`config.mk`:
```
export PLATFORM = asap7
export DESIGN_NAME = ghash_sequencer
export DESIGN_NICKNAME = d
export VERILOG_FILES = /design/src/rtl/ghash_sequencer.sv
export SDC_FILE = /design/constraint.sdc
export NUM_CORES = 1
export LEC_CHECK = 0
export BUFFER_PORTS_ARGS = -buffer_cell BUFx4_ASAP7_75t_R
export CAP_MARGIN = 40
export CELL_PAD_IN_SITES_DETAIL_PLACEMENT = 1
export CELL_PAD_IN_SITES_GLOBAL_PLACEMENT = 2
export CORE_AREA = 2.5 2.5 39.1 39.3
export CORNER = BC
export CTS_BUF_LIST = BUFx2_ASAP7_75t_R BUFx4_ASAP7_75t_R BUFx8_ASAP7_75t_R
export DETAILED_ROUTE_END_ITERATION = 6
export DIE_AREA = 0 0 41.6 41.8
export HOLD_SLACK_MARGIN = 12.0
export MAX_ROUTING_LAYER = M5
export PLACE_DENSITY = 0.68
export SETUP_SLACK_MARGIN = 30.0
export SYNTH_ARGS = -nofsm -noshare
export SYNTH_HDL_FRONTEND = slang
export SYNTH_SLANG_ARGS = --single-unit
```
`constraint.sdc`:
```
# times in ps, capacitances in fF
create_clock -name clk -period 184 [get_ports clk]
set_clock_uncertainty 5 [all_clocks]
set_input_delay 18.4 -clock clk [delete_from_list [all_inputs] [get_ports clk]]
set_output_delay 18.4 -clock clk [all_outputs]
set_load 0.5 [all_outputs]
```
`src/rtl/ghash_sequencer.sv`:
```
// GHASH block sequencer: folds each block into the running hash X through an external
// GF(2^128) multiplier (fixed latency) and emits the final hash after the last block.
module ghash_sequencer #(
   parameter int DATA__WIDTH = 128,
   parameter int SPLIT_WIDTH = 32,
   parameter int MUL_LATENCY = 4
) (
   input  logic                   clk,
   input  logic                   rst,
   input  logic [DATA__WIDTH-1:0] h_i,
   input  logic                   h_load_i,
   input  logic [DATA__WIDTH-1:0] blk_i,
   input  logic                   blk_valid_i,
   input  logic                   blk_last_i,
   output logic                   blk_ready_o,
   output logic [SPLIT_WIDTH-1:0] ha_o,
   output logic [SPLIT_WIDTH-1:0] hb_o,
   output logic [SPLIT_WIDTH-1:0] hc_o,
   output logic [SPLIT_WIDTH-1:0] hd_o,
   output logic [DATA__WIDTH-1:0] a_o,
   input  logic [DATA__WIDTH-1:0] mul_i,
   output logic [DATA__WIDTH-1:0] ghash_o,
   output logic                   ghash_valid_o,
   output logic                   busy_o
);

   localparam int CNT_W = (MUL_LATENCY > 1) ? $clog2(MUL_LATENCY) : 1;

   typedef enum logic [1:0] {IDLE, ISSUE, WAIT, DONE} state_t;

   state_t                 r_state;
   state_t                 w_next;
   logic [DATA__WIDTH-1:0] r_h;
   logic [DATA__WIDTH-1:0] r_z;
   logic [DATA__WIDTH-1:0] r_a;
   logic [DATA__WIDTH-1:0] r_ghash;
   logic [CNT_W-1:0]       r_cnt;
   logic                   r_last;
   logic                   w_accept;

   assign w_accept = (r_state == IDLE) && !h_load_i && blk_valid_i;

   // NOTE: state and datapath registers use non-blocking assignments so every flop
   // samples the pre-edge values of its neighbours; blocking here would race.
   always_ff @(posedge clk) begin
      if (rst) r_state <= IDLE;
      else     r_state <= w_next;
   end

   // NOTE: every combinational output gets a default first, so no path can infer a latch.
   always_comb begin
      w_next = r_state;
      case (r_state)
         IDLE:    if (w_accept) w_next = ISSUE;
         ISSUE:   w_next = WAIT;
         WAIT:    if (r_cnt == '0) w_next = r_last ? DONE : IDLE;
         DONE:    w_next = IDLE;
         default: w_next = IDLE;
      endcase
   end

   always_comb begin
      blk_ready_o   = (r_state == IDLE) && !h_load_i;
      busy_o        = (r_state != IDLE);
      ghash_valid_o = (r_state == DONE);
      a_o           = (r_state == ISSUE) ? r_a : '0;
   end

   // The final hash is latched at capture of the last product, so it is already
   // stable in DONE and then held until the next message completes.
   always_ff @(posedge clk) begin
      if (rst) begin
         r_h     <= '0;
         r_z     <= '0;
         r_a     <= '0;
         r_ghash <= '0;
         r_cnt   <= '0;
         r_last  <= 1'b0;
      end else begin
         case (r_state)
            IDLE: begin
               if (h_load_i) begin
                  r_h <= h_i;
                  r_z <= '0;
               end else if (blk_valid_i) begin
                  r_a    <= blk_i ^ r_z;
                  r_last <= blk_last_i;
               end
            end
            ISSUE: r_cnt <= CNT_W'(MUL_LATENCY - 1);
            WAIT: begin
               if (r_cnt == '0) begin
                  r_z <= mul_i;
                  if (r_last) r_ghash <= mul_i;
               end else begin
                  r_cnt <= r_cnt - 1'b1;
               end
            end
            DONE:    r_z <= '0;
            default: ;
         endcase
      end
   end

   assign ha_o    = r_h[4*SPLIT_WIDTH-1 -: SPLIT_WIDTH];
   assign hb_o    = r_h[3*SPLIT_WIDTH-1 -: SPLIT_WIDTH];
   assign hc_o    = r_h[2*SPLIT_WIDTH-1 -: SPLIT_WIDTH];
   assign hd_o    = r_h[SPLIT_WIDTH-1:0];
   assign ghash_o = r_ghash;

endmodule

```
# Yosys cells after proc, flatten, opt, wreduce, memory -nomap -nowiden
# Cells that the tools add are included.
# op_classes
add_sub_neg	1
mul	0
div_mod_pow	0
order_cmp	0
n_eq_ne	7
shifts	0
n_mux	10
n_bitwise	2
reduce_logical	14
# op_table
cell	count
$mux W128	3
$pmux W128 S3	1
$xor A128 B128 Y128	1
$reduce_and A3 Y1	3
$mux W2	4
$ne A2 B2 Y1 const B	4
$pmux W2 S4	1
$reduce_and A2 Y1	3
$eq A2 B2 Y1 const B	2
$logic_not A2 Y1	2
$pmux W2 S2	1
$reduce_bool A2 Y1	2
$reduce_bool A3 Y1	1
$eq A2 B1 Y1 const B	1
$logic_and A1 B1 Y1	2
$sub A2 B1 Y2 const B	1
$logic_not A1 Y1	1
$not A1 Y1	1
# word_totals
register_bits	517
latchBits	0
ram_bits	0
mem_bits_ro	0
input_bits	389
output_inout_bits	387
n_memories	0

# Longest topological paths before layout
# Gate-level depths: netlist (run 1).
# depth
ltp_word	5
depth_mapped	8
mapped_depth_nobuf	4

# Least setup slack after synthesis (run 1)
# OpenSTA, ideal clock, no wires.
# synth_timing
kind	register to register
start	reg r_state[0]
end	reg r_ghash[105], in the netlist ghash_o[105]
t_arrival_ps	166.3
required_time_ps	163.8
path_slack_ps	-2.5
path_stages_with_launch	8
path_buffers	3
synth_period_minus_slack_ps	186.5
path_cell_list	DFFHQNx1 -> BUFx6f -> INVx2 -> OR4x1 -> BUFx3 -> BUFx3 -> NAND2x1 -> OA211x2
# synth_via
elab_chain_len	2
# synth_rtl
item	line_no	rtl
start: declaration	31	state_t r_state;
start signal: assignment	47	else r_state <= w_next;
$eq A2 B2 Y1	80	case (r_state)
$reduce_and A3 Y1 (no line)	-	
end signal: assignment	94	if (r_last) r_ghash <= mul_i;
end: declaration	36	logic [DATA__WIDTH-1:0] r_ghash;
# Every way passes these cells.
# A chain may end at the register's enable or synchronous reset.

# Worst setup path after layout (run 1)
# layout_timing
start	reg r_state[1]
end	out a_o[92]
# layout_via
elab_chain_len	2
# layout_rtl
item	line_no	rtl
$eq A2 B1 Y1	66	a_o = (r_state == ISSUE) ? r_a : '0;
$mux W128	66	
end: declaration	20	output logic [DATA__WIDTH-1:0] a_o,
# Every way passes these cells.

==> summary.md, run 1 <==
* finished, violations left — status
* hold timing, setup timing — violations in the final reports
* 12 ps — clock slew seen by the registers of the worst setup and hold paths
* 2442 — number of cells produced by synthesis
* 18800 microns — wire length of the first global-routing pass
* 1.36 — share of the cycle needed by the critical path after routing
* done — TritonCTS clock tree
* 135 — num rows
* 6.49 — detailed-route vias per instance
* 250 ps — min cycle time layout
* 517 — number of sinks on the clock net
* 27900 — number of global-route vias before repair
* 642 — Setup violations, final
* -43 ps — R2R setup slack
* 0 — antenna diode count
* 0.0617 — share of the synthesized netlist area taken by xor and xnor gates
* 161 ps — required time of the worst setup path
* 41.8 microns — Die Y
* 517 — number of synthesized register bits
* ghash_o[25] — Critical R2R Capture
* 0.118 — total global routing track utilization
* primary input to flip-flop — type of the tightest min-delay check
* 68 — Num CTS Buffers
* flip-flop to output port — type of the worst setup path
* 0.428 — post-layout util
* 0.675 — fraction of final layout cells sized beyond drive strength 1
* 1 — count of synthesis-stage warnings from yosys
* -6.76 ps — worst hold slack
* 0 — final routed DRC violation total
* 4.00 GHz — maximum clock frequency
* 19600 nW/um^2 — ratio of total power to cell area
* 0 — remaining antenna violation count after routing
* 4 — 1st-pass router iterations
* DFFHQNx1, OA211x2, NAND2x1 — Area contributors post-synth
* 5240 — layout net count
* 146 ps — slew at the pin with the worst max-slew slack
* output port — kind of end point of the critical path
* BUFx8 — root buffer cell
* 776 — I/O pin count
* 41.6 microns — horizontal extent of the die
* 3 — maximum level of the CTS H-tree
* 775 — Buffers on Ports
* 3475 — total placed cells including tap cells
* 1740 sq um — floorplan die area
* 3 — Max Root-Sink Buffers
* 0.608 — placer congestion estimate
* 15700 microns — total wirelength of the detailed-routed design
* 2831 — Net Count, Synth
* simple AND/OR/NAND/NOR gates — largest family of logic cells by synthesized area
* 389 nW — Leakage
* yes — RSZ-0062 raised after global routing
* -65.8 ps — slack of the critical path
* 0 — grt ovf
* 0.543 — Rel. slew slack
* 0.000395 — adder and majority gate portion of the synthesized area
* flip-flop — crit start category
* 0.453 — Yosys top cell area share
* 55 — maximum number of pins on one net before global-route repair
* 9 — largest fanout on the critical path
* 71.5% — growth of design area from synthesis to finish
* 7 — number of cell instances on the worst register-to-register path
* 10200 microns — DPL Wire Length
* 6.67 mV — Worst VDD drop
* 566 — first-iteration detailed-routing DRC count
* 226 ps — data arrival time of the critical path
* 3.01 microns — Avg WL per Cell
* a_o[92] — end of the critical path
* -19086 ps — sum of negative setup slack
* 25 — count of final hold-check violations
* 23 — number of distinct library cells after synthesis
* 0.218 — simple-gate share of the synthesized area
* 0.250 — Initial Utilization
* BUFx2, BUFx4, DFFHQNx1 — highest-count cells in the layout ignoring fill and taps
* 73 ps — clock insertion delay at the later pin of the skew report
* 0.136 sq um — average footprint of a synthesized cell
* 34000 — via count
* 0 — number of pins exceeding their max-slew limit in the final report
* 1330 sq um — area inside the core boundary
* 0.453 — portion of the post-synthesis area used by sequential elements
* 0.171 — area fraction in compound gates after synthesis
* BUFx2 — most frequent standard cell in the layout excluding fill and tap cells
* 0 — max-capacitance violation count
* 5236 — Non-Filler Instances
* DFFHQNx1 — dominant cell type by area after synthesis
* 333 sq um — post-synthesis instance area
* r_state[1] — startpoint of the lowest-slack register-to-register path
* r_state[1] — start point of the critical path
==> flip-flops by register name (all words and copies together), names as in the netlist <==
name and cells:
r_cnt 2, r_h 128, ghash_o 128, r_a 128, r_state 2, r_last 1
r_z 128
==> cell usage after synthesis (all sizes together) <==
cell	n
OR2	1
AOI21	2
DFFHQN	517
XNOR2	128
AND3	1
NOR2	258
AND2	1
AND5	128
OR3	3
OA211	387
OAI21	1
NAND2	391
BUF	230
MAJ	1
OR4	1
AO21	130
INV	262
==> cell type report <==
cell class              count  area [sq um]
multi-input cells        1436           156
clock inverters            11         0.875
inverters                 262          11.5
well taps                 338          9.86
repair buffers           2566           226
fillers                  8624           762
flip-flops and latches    517           151
clock buffers             106          15.6
==> how the worst min path moves through the flow <==
| stage | startpoint | endpoint | slack [ps] | cells after the start |
|---|---|---|---|---|
| 2_1_floorplan | mul_i[0] | ghash_o[0] | 24 | 1 |
| 3_3_place_gp | h_i[43] | r_h[43] | 41 | 2 |
| 3_5_place_dp | h_i[43] | r_h[43] | 41 | 2 |
| 4_1_cts | blk_i[15] | r_a[15] | -30 | 3 |
| 5_1_grt | mul_i[48] | ghash_o[48] | -14 | 4 |
| 6_report | mul_i[67] | ghash_o[67] | -7 | 4 |
==> worst max-delay path: stages (launching register included) <==
cell and delay, ps:
DFFHQNx2 45, BUFx6f 16, NAND2x2 14, BUFx12f 18
BUFx6f 21, NOR2x1 9, BUFx4 20
==> per-stage QoR <==
stage               cell area [sq um]  power, mW  setup slack, ps
global route                      570       11.5            -83.1
finish                            570       11.2            -65.8
CTS                               499       10.6            -72.1
floorplan                         337       5.80             1.36
global placement                  422       6.51            -16.4
detailed placement                422       6.51            -19.7
==> metal layers <==
| layer | vias to the layer above | GRT usage | wire length, microns |
|---|---|---|---|
| M1 | 13000 | - | - |
| M5 | 0 | 0.0595 | 1260 |
| M6 | 0 | - | 0 |
| M7 | - | - | 0 |
| M4 | 774 | 0.0389 | 1300 |
| M3 | 1811 | 0.178 | 8140 |
| M2 | 18400 | 0.169 | 5040 |
==> logic make-up (layout without fill, tap and decap cells) <==
logic type               Yosys count  in the layout
AND/OR/NAND/NOR                  784            787
buffers and inverters            492           2945
AO/OA/AOI/OAI                    520            520
adder cells (fa/ha/maj)            1              1
flip-flops                       517            517
XOR/XNOR                         128            128
==> what timing repair did <==
item / in CTS / in global routing
endpoints found under the setup margin: 902 / 904
pin swaps: 3 / 4
endpoints found under the hold margin: 516 / 378
hold buffers: 724 / 875
setup buffers: 8 / 14
gates resized for setup: 145 / 103
cloned: 9 / 14
==> power breakdown <==
group | switching, mW | leakage, nW | total [mW] | internal, mW
sequential | 0.200 | 84.4 | 4.72 | 4.52
combinational | 0.985 | 291 | 2.62 | 1.64
clock | 1.72 | 13.6 | 3.83 | 2.11
(Power assumes the default switching activity.)
==> run 2: changes to the inputs <==
Settings changed: CAP_MARGIN 40 to default, PLACE_DENSITY 0.68 to 0.65, SETUP_SLACK_MARGIN 30.0 to 5.0.
Clock period 184 ps to 240 ps, I/O delays scaled along.
==> run 2 against run 1 <==
The run ends with setup timing unresolved. Register-to-register slack improved by 40 ps. Cell area decreased by 3.1%. Core utilization decreased by 1.3 points. Count of clock-buffer cells in the layout decreased by 2. Total power decreased by 24%. Critical path depth unchanged. Flip-flop and latch count unchanged. First-iteration DRC count decreased by 5.5%. Global-route usage decreased by 0.22 points. Die area unchanged. Critical endpoint is now a_o[33]. Critical path type unchanged. Sequential share of layout area increased by 0.84 points. Highest routed layer unchanged.
==> summary.md, run 2 (synthesized netlist as in run 1, its figures left out) <==
* finished, violations left — status, unchanged
* setup timing — violations in the final reports, was hold timing, setup timing
* yes — RSZ-0062 raised after global routing, unchanged
* 0 — antenna diode count, unchanged
* 251 ps — min cycle time layout
* 3 — maximum level of the CTS H-tree, unchanged
* 2.97 microns — Avg WL per Cell, was 3.01 microns
* 5033 — layout net count, was 5240
* -3 ps — R2R setup slack, was -43 ps
* r_h[103] — Critical R2R Capture, was ghash_o[25]
* 99 — maximum number of pins on one net before global-route repair, was 55
* done — TritonCTS clock tree, unchanged
* 0.250 — Initial Utilization, unchanged
* r_state[0] — startpoint of the lowest-slack register-to-register path, was r_state[1]
* 3 — Max Root-Sink Buffers, unchanged
* output port — kind of end point of the critical path, unchanged
* 377 nW — Leakage, was 389 nW
* 0 — final routed DRC violation total, unchanged
* primary input to flip-flop — type of the tightest min-delay check, unchanged
* 3414 — total placed cells including tap cells, was 3475
* 41.6 microns — horizontal extent of the die, unchanged
* 9920 microns — DPL Wire Length, was 10200 microns
* 6.52 — detailed-route vias per instance, was 6.49
* 71 ps — clock insertion delay at the later pin of the skew report, was 73 ps
* 66.2% — growth of design area from synthesis to finish, was 71.5%
* 14900 microns — total wirelength of the detailed-routed design, was 15700 microns
* 535 — first-iteration detailed-routing DRC count, was 566
* -10.9 ps — slack of the critical path, was -65.8 ps
* BUFx2 — most frequent standard cell in the layout excluding fill and tap cells, unchanged
* flip-flop to output port — type of the worst setup path, unchanged
* 4 — 1st-pass router iterations, unchanged
* 114 — Setup violations, final, was 642
* 135 — num rows, unchanged
* 10 — number of cell instances on the worst register-to-register path, was 7
* 15400 nW/um^2 — ratio of total power to cell area, was 19600 nW/um^2
* 5026 — Non-Filler Instances, was 5236
* 0.415 — post-layout util, was 0.428
* 4.53 mV — Worst VDD drop, was 6.67 mV
* 0 — number of pins exceeding their max-slew limit in the final report, unchanged
* BUFx2, BUFx4, DFFHQNx1 — highest-count cells in the layout ignoring fill and taps, unchanged
* 6 — hold path cells, was 4
* 0.632 — placer congestion estimate, was 0.608
* 27700 — number of global-route vias before repair, was 27900
* 6 — largest fanout on the critical path, was 9
* 211 ps — required time of the worst setup path, was 161 ps
* 0 — grt ovf, unchanged
* 222 ps — slew at the pin with the worst max-slew slack, was 146 ps
* flip-flop — crit start category, unchanged
* 0.116 — total global routing track utilization, was 0.118
* 222 ps — data arrival time of the critical path, was 226 ps
* 1740 sq um — floorplan die area, unchanged
* 13.1 ps — placement-stage worst setup slack, was -19.7 ps
* 0 — max-capacitance violation count, unchanged
* 68 — Num CTS Buffers, unchanged
* 41.8 microns — Die Y, unchanged
* 1.05 — share of the cycle needed by the critical path after routing
* 0 — count of final hold-check violations, was 25
* BUFx8 — root buffer cell, unchanged
* r_z[59] — end point of the most critical hold path, was ghash_o[67]
* 0.656 — fraction of final layout cells sized beyond drive strength 1, was 0.675
* 776 — I/O pin count, unchanged
* 517 — number of sinks on the clock net, unchanged
* 1330 sq um — area inside the core boundary, unchanged
* 18600 microns — wire length of the first global-routing pass, was 18800 microns
* 3.99 GHz — maximum clock frequency
* 775 — Buffers on Ports, unchanged
* mul_i[59] — Hold Startpoint, was mul_i[67]
* 0.305 — Rel. slew slack, was 0.543
* 12 ps — clock slew seen by the registers of the worst setup and hold paths, about the same
* 0 — remaining antenna violation count after routing, unchanged
* 32800 — via count, was 34000
-- run 2: changes by cell type in the layout (fill, tap and decap cells not counted), sizes merged --
cell,change
INV,-3
CKINVDC,+2
OR3,+1
BUF,-210
-- run 2: stage by stage --
stage                     power [mW]  setup TNS [ps]  hold slack (ps)  cell area (sq um)
final                           8.51            -539             17.8                553
after global routing            8.74           -2479             11.8                553
after CTS                       8.15           -1837            -33.1                485
after detailed placement        4.92               0             47.0                412
after global placement          4.92               0             46.9                412
after floorplan                 4.41               0             30.1                333
-- run 2: power breakdown --
| group | switching (mW) | internal [mW] |
|---|---|---|
| clock network | 1.31 | 1.70 |
| logic | 0.716 | 1.17 |
| registers | 0.148 | 3.47 |
| total | 2.17 | 6.34 |
-- run 2: worst max-delay path by stage --
stage,startpoint,endpoint,cells past startpoint,slack (ps)
CTS,r_state[1],a_o[56],6,-20
floorplan,r_state[0],ghash_o[105],7,53
global route,r_state[1],a_o[81],6,-26
global placement,r_state[0],r_a[25],5,15
detailed placement,r_state[0],r_a[23],5,13
finish,r_state[1],a_o[33],6,-11
-- run 2: metal layers --
layer  part of all wire  global-route usage  wire length (microns)
M7                    0                   -                      0
M6                    0                   -                      0
M5                0.050              0.0444                    742
M4                 0.13              0.0599                   1890
M3                 0.47               0.159                   7010
M2                 0.35               0.178                   5280
-- run 2: area by class of cell --
class / instances / area (sq um)
Clock buffer: 104 / 16.2
Clock inverter: 10 / 1.31
Fill cell: 8470 / 780
Inverter: 262 / 11.5
Multi-Input combinational cell: 1437 / 155
Sequential cell: 517 / 151
Tap cell: 338 / 9.86
Timing Repair Buffer: 2358 / 208
-- run 2: critical path, stage by stage, from the launching register on --
cell and delay, ps:
DFFHQNx1 38, BUFx3 18, NAND2x2 14, BUFx6f 20, BUFx12f 16, NOR2x1 11, BUFx4 20
-- run 2: timing repair --
item                                    in CTS  in global routing
hold buffers                               710                741
endpoints found under the hold margin      517                516
gates cloned                                 2                 18
pin swaps                                    1                 13
setup buffers                                6                 21
endpoints found under the setup margin     129                230
gates resized for setup                     83                216
==> run 3: changes to the inputs <==
Settings changed: CTS_CLUSTER_DIAMETER from default to 8, SKIP_LAST_GASP from default to 1.
==> run 3 against run 2 <==
The flow still finishes with violations (setup timing). Count of clock-buffer cells in the layout up 2. Register-to-register slack about the same. Final cell count up 0.16%. Cell area is 0.15% lower. Critical endpoint is now a_o[81].
==> summary.md, run 3 (synthesized netlist as in run 1, its figures left out) <==
* output port — kind of end point of the critical path, unchanged
* 179 ps — slew at the pin with the worst max-slew slack, was 222 ps
* r_z[59] — end point of the most critical hold path, unchanged
* 66.0% — growth of design area from synthesis to finish, was 66.2%
* 0 — max-capacitance violation count, unchanged
* 71 — Num CTS Buffers, was 68
* 41.8 microns — Die Y, unchanged
* 3 — maximum level of the CTS H-tree, unchanged
* 0.632 — placer congestion estimate, unchanged
* 224 ps — data arrival time of the critical path, was 222 ps
* 0.217 — logic gate share of total power, was 0.221
* 0.257 — switching fraction of total power, was 0.255
* 6 — 1st-pass router iterations, was 4
* 374 nW — Leakage, was 377 nW
* 1740 sq um — floorplan die area, unchanged
* BUFx3 > NAND2x2 > BUFx6f > BUFx12f > NOR2x1 > BUFx4 — cells along the critical path, unchanged
* 0.116 — total global routing track utilization, about the same
* 0.362 — portion of total power attributed to the clock network, was 0.354
* 0 — antenna diode count, unchanged
* 3 — Max Root-Sink Buffers, unchanged
* flip-flop to output port — type of the worst setup path, unchanged
* 41.6 microns — horizontal extent of the die, unchanged
* 32700 — via count, was 32800
* 0 — count of final hold-check violations, unchanged
* BUFx2, BUFx4, DFFHQNx1 — highest-count cells in the layout ignoring fill and taps, unchanged
* BUFx8 — root buffer cell, unchanged
* 0 — number of pins exceeding their max-slew limit in the final report, unchanged
* 1330 sq um — area inside the core boundary, unchanged
* 0.421 — sequential share of power, was 0.425
* 2.21 mW — switching component of the power, was 2.17 mW
* 499 — first-iteration detailed-routing DRC count, was 535
* 15600 nW/um^2 — ratio of total power to cell area, was 15400 nW/um^2
* 0 — final routed DRC violation total, unchanged
* 17.8 ps — worst hold slack, about the same
* buffers and inverters — cell family contributing the most delay on the critical path, unchanged
* 0.250 — Initial Utilization, unchanged
* 8507 — number of filler instances in the final layout, was 8470
* 4 — Crit path buffers/inverters, unchanged
* flip-flop — crit start category, unchanged
* 3.95 GHz — maximum clock frequency, was 3.99 GHz
* r_last — Critical R2R Capture, was r_h[103]
* 552 sq um — Final Instance Area, was 553 sq um
* 6.49 — detailed-route vias per instance, was 6.52
* 38 ps — worst stage delay on the critical path, about the same
* 776 — I/O pin count, unchanged
* 0 — remaining antenna violation count after routing, unchanged
* BUFx2 — most frequent standard cell in the layout excluding fill and tap cells, unchanged
* 775 — Buffers on Ports, unchanged
* finished, violations left — status, unchanged
* 5034 — Non-Filler Instances, was 5026
* setup timing — violations in the final reports, unchanged
* done — TritonCTS clock tree, unchanged
* 10 — largest fanout on the critical path, was 6
* 14900 microns — total wirelength of the detailed-routed design, about the same
* 8 — number of cell instances on the worst register-to-register path, was 10
* 517 — number of sinks on the clock net, unchanged
* 211 ps — required time of the worst setup path, about the same
* 27800 — number of global-route vias before repair, was 27700
* 12 ps — clock slew seen by the registers of the worst setup and hold paths, about the same
* mul_i[59] — Hold Startpoint, unchanged
* 2.95 microns — Avg WL per Cell, was 2.97 microns
* -818 ps — sum of negative setup slack, was -539 ps
* 253 ps — min cycle time layout, was 251 ps
* 151 sq um — area used by sequential logic in the layout, unchanged
* 0 — grt ovf, unchanged
* 135 — num rows, unchanged
* primary input to flip-flop — type of the tightest min-delay check, unchanged
* DFFHQNx1 — master of the slowest instance on the critical path, unchanged
* yes — RSZ-0062 raised after global routing, unchanged
* 6.38 mW — Pint, was 6.34 mW
* 6 — critical path depth in cells, unchanged
* 8.59 mW — total power of the final layout, was 8.51 mW
* 9920 microns — DPL Wire Length, unchanged
* 4.98 mV — Worst VDD drop, was 4.53 mV
* 1.05 — share of the cycle needed by the critical path after routing, about the same
* 121 — Setup violations, final, was 114
* 0.654 — fraction of final layout cells sized beyond drive strength 1, was 0.656
* 0.442 — Rel. slew slack, was 0.305
* 5037 — layout net count, was 5033
* 18600 microns — wire length of the first global-routing pass, about the same
* r_state[0] — startpoint of the lowest-slack register-to-register path, unchanged
* 99 — maximum number of pins on one net before global-route repair, unchanged
* 412 sq um — Cell Area, Placed, unchanged
* 72 ps — clock insertion delay at the later pin of the skew report, was 71 ps
* -2 ps — R2R setup slack, was -3 ps
* -13.0 ps — slack of the critical path, was -10.9 ps
* 154 sq um — area used by multi-input combinational logic, was 155 sq um
* 3414 — total placed cells including tap cells, unchanged
* 6 — hold path cells, unchanged
==> run 3: through the flow <==
| step | setup slack (ps) | util |
|---|---|---|
| after floorplan | 53.5 | - |
| after global placement | 15.2 | 0.309 |
| after detailed placement | 13.1 | 0.309 |
| after CTS | -19.2 | 0.365 |
| after global routing | -25.8 | 0.414 |
| final | -13.0 | 0.414 |
==> run 3: timing repair <==
item / in CTS / in global routing
resized for setup: 57 / 195
setup endpoints to repair: 129 / 206
cloned: 2 / 15
hold buffers: 711 / 751
setup buffers: 6 / 14
hold endpoints to repair: 517 / 516
pin swaps: 1 / 4
==> run 3: layout make-up <==
type                       count  share of cell area
timing repair buffer        2360               0.375
multi-input combinational   1436               0.279
sequential                   517               0.273
clock buffer                 106              0.0299
inverter                     262              0.0209
tap                          338              0.0179
clock inverter                15             0.00410
==> run 3: worst min-delay path: stages <==
cell and delay (ps):
BUFx2 11, BUFx2 12, BUFx4 17, BUFx2 14, AND5x1 15, AO21x1 12
==> run 3: power by group through the flow <==
stage	logic, mW	clock network, mW	registers, mW
3_5_place_dp	1.22	0	3.69
4_1_cts	1.49	3.15	3.60
3_3_place_gp	1.22	0	3.69
5_1_grt	1.94	3.26	3.62
6_report	1.86	3.11	3.61
2_1_floorplan	0.729	0	3.68
==> run 3: layer usage <==
metal | track usage | routed length (microns) | up-vias
M3 | 0.161 | 7010 | 1782
M2 | 0.178 | 5230 | 17800
M4 | 0.0596 | 1850 | 531
M6 | - | 0 | 0
M7 | - | 0 | -
M1 | - | - | 12600
M5 | 0.0432 | 770 | 0
==> run 3: how the worst max path moves through the flow <==
stage | startpoint | end | slack [ps]
after detailed placement | r_state[0] | r_a[23] | 13
after global routing | r_state[1] | a_o[81] | -26
after floorplan | r_state[0] | ghash_o[105] | 53
after CTS | r_state[1] | a_o[56] | -19
final | r_state[1] | a_o[81] | -13
after global placement | r_state[0] | r_a[25] | 15
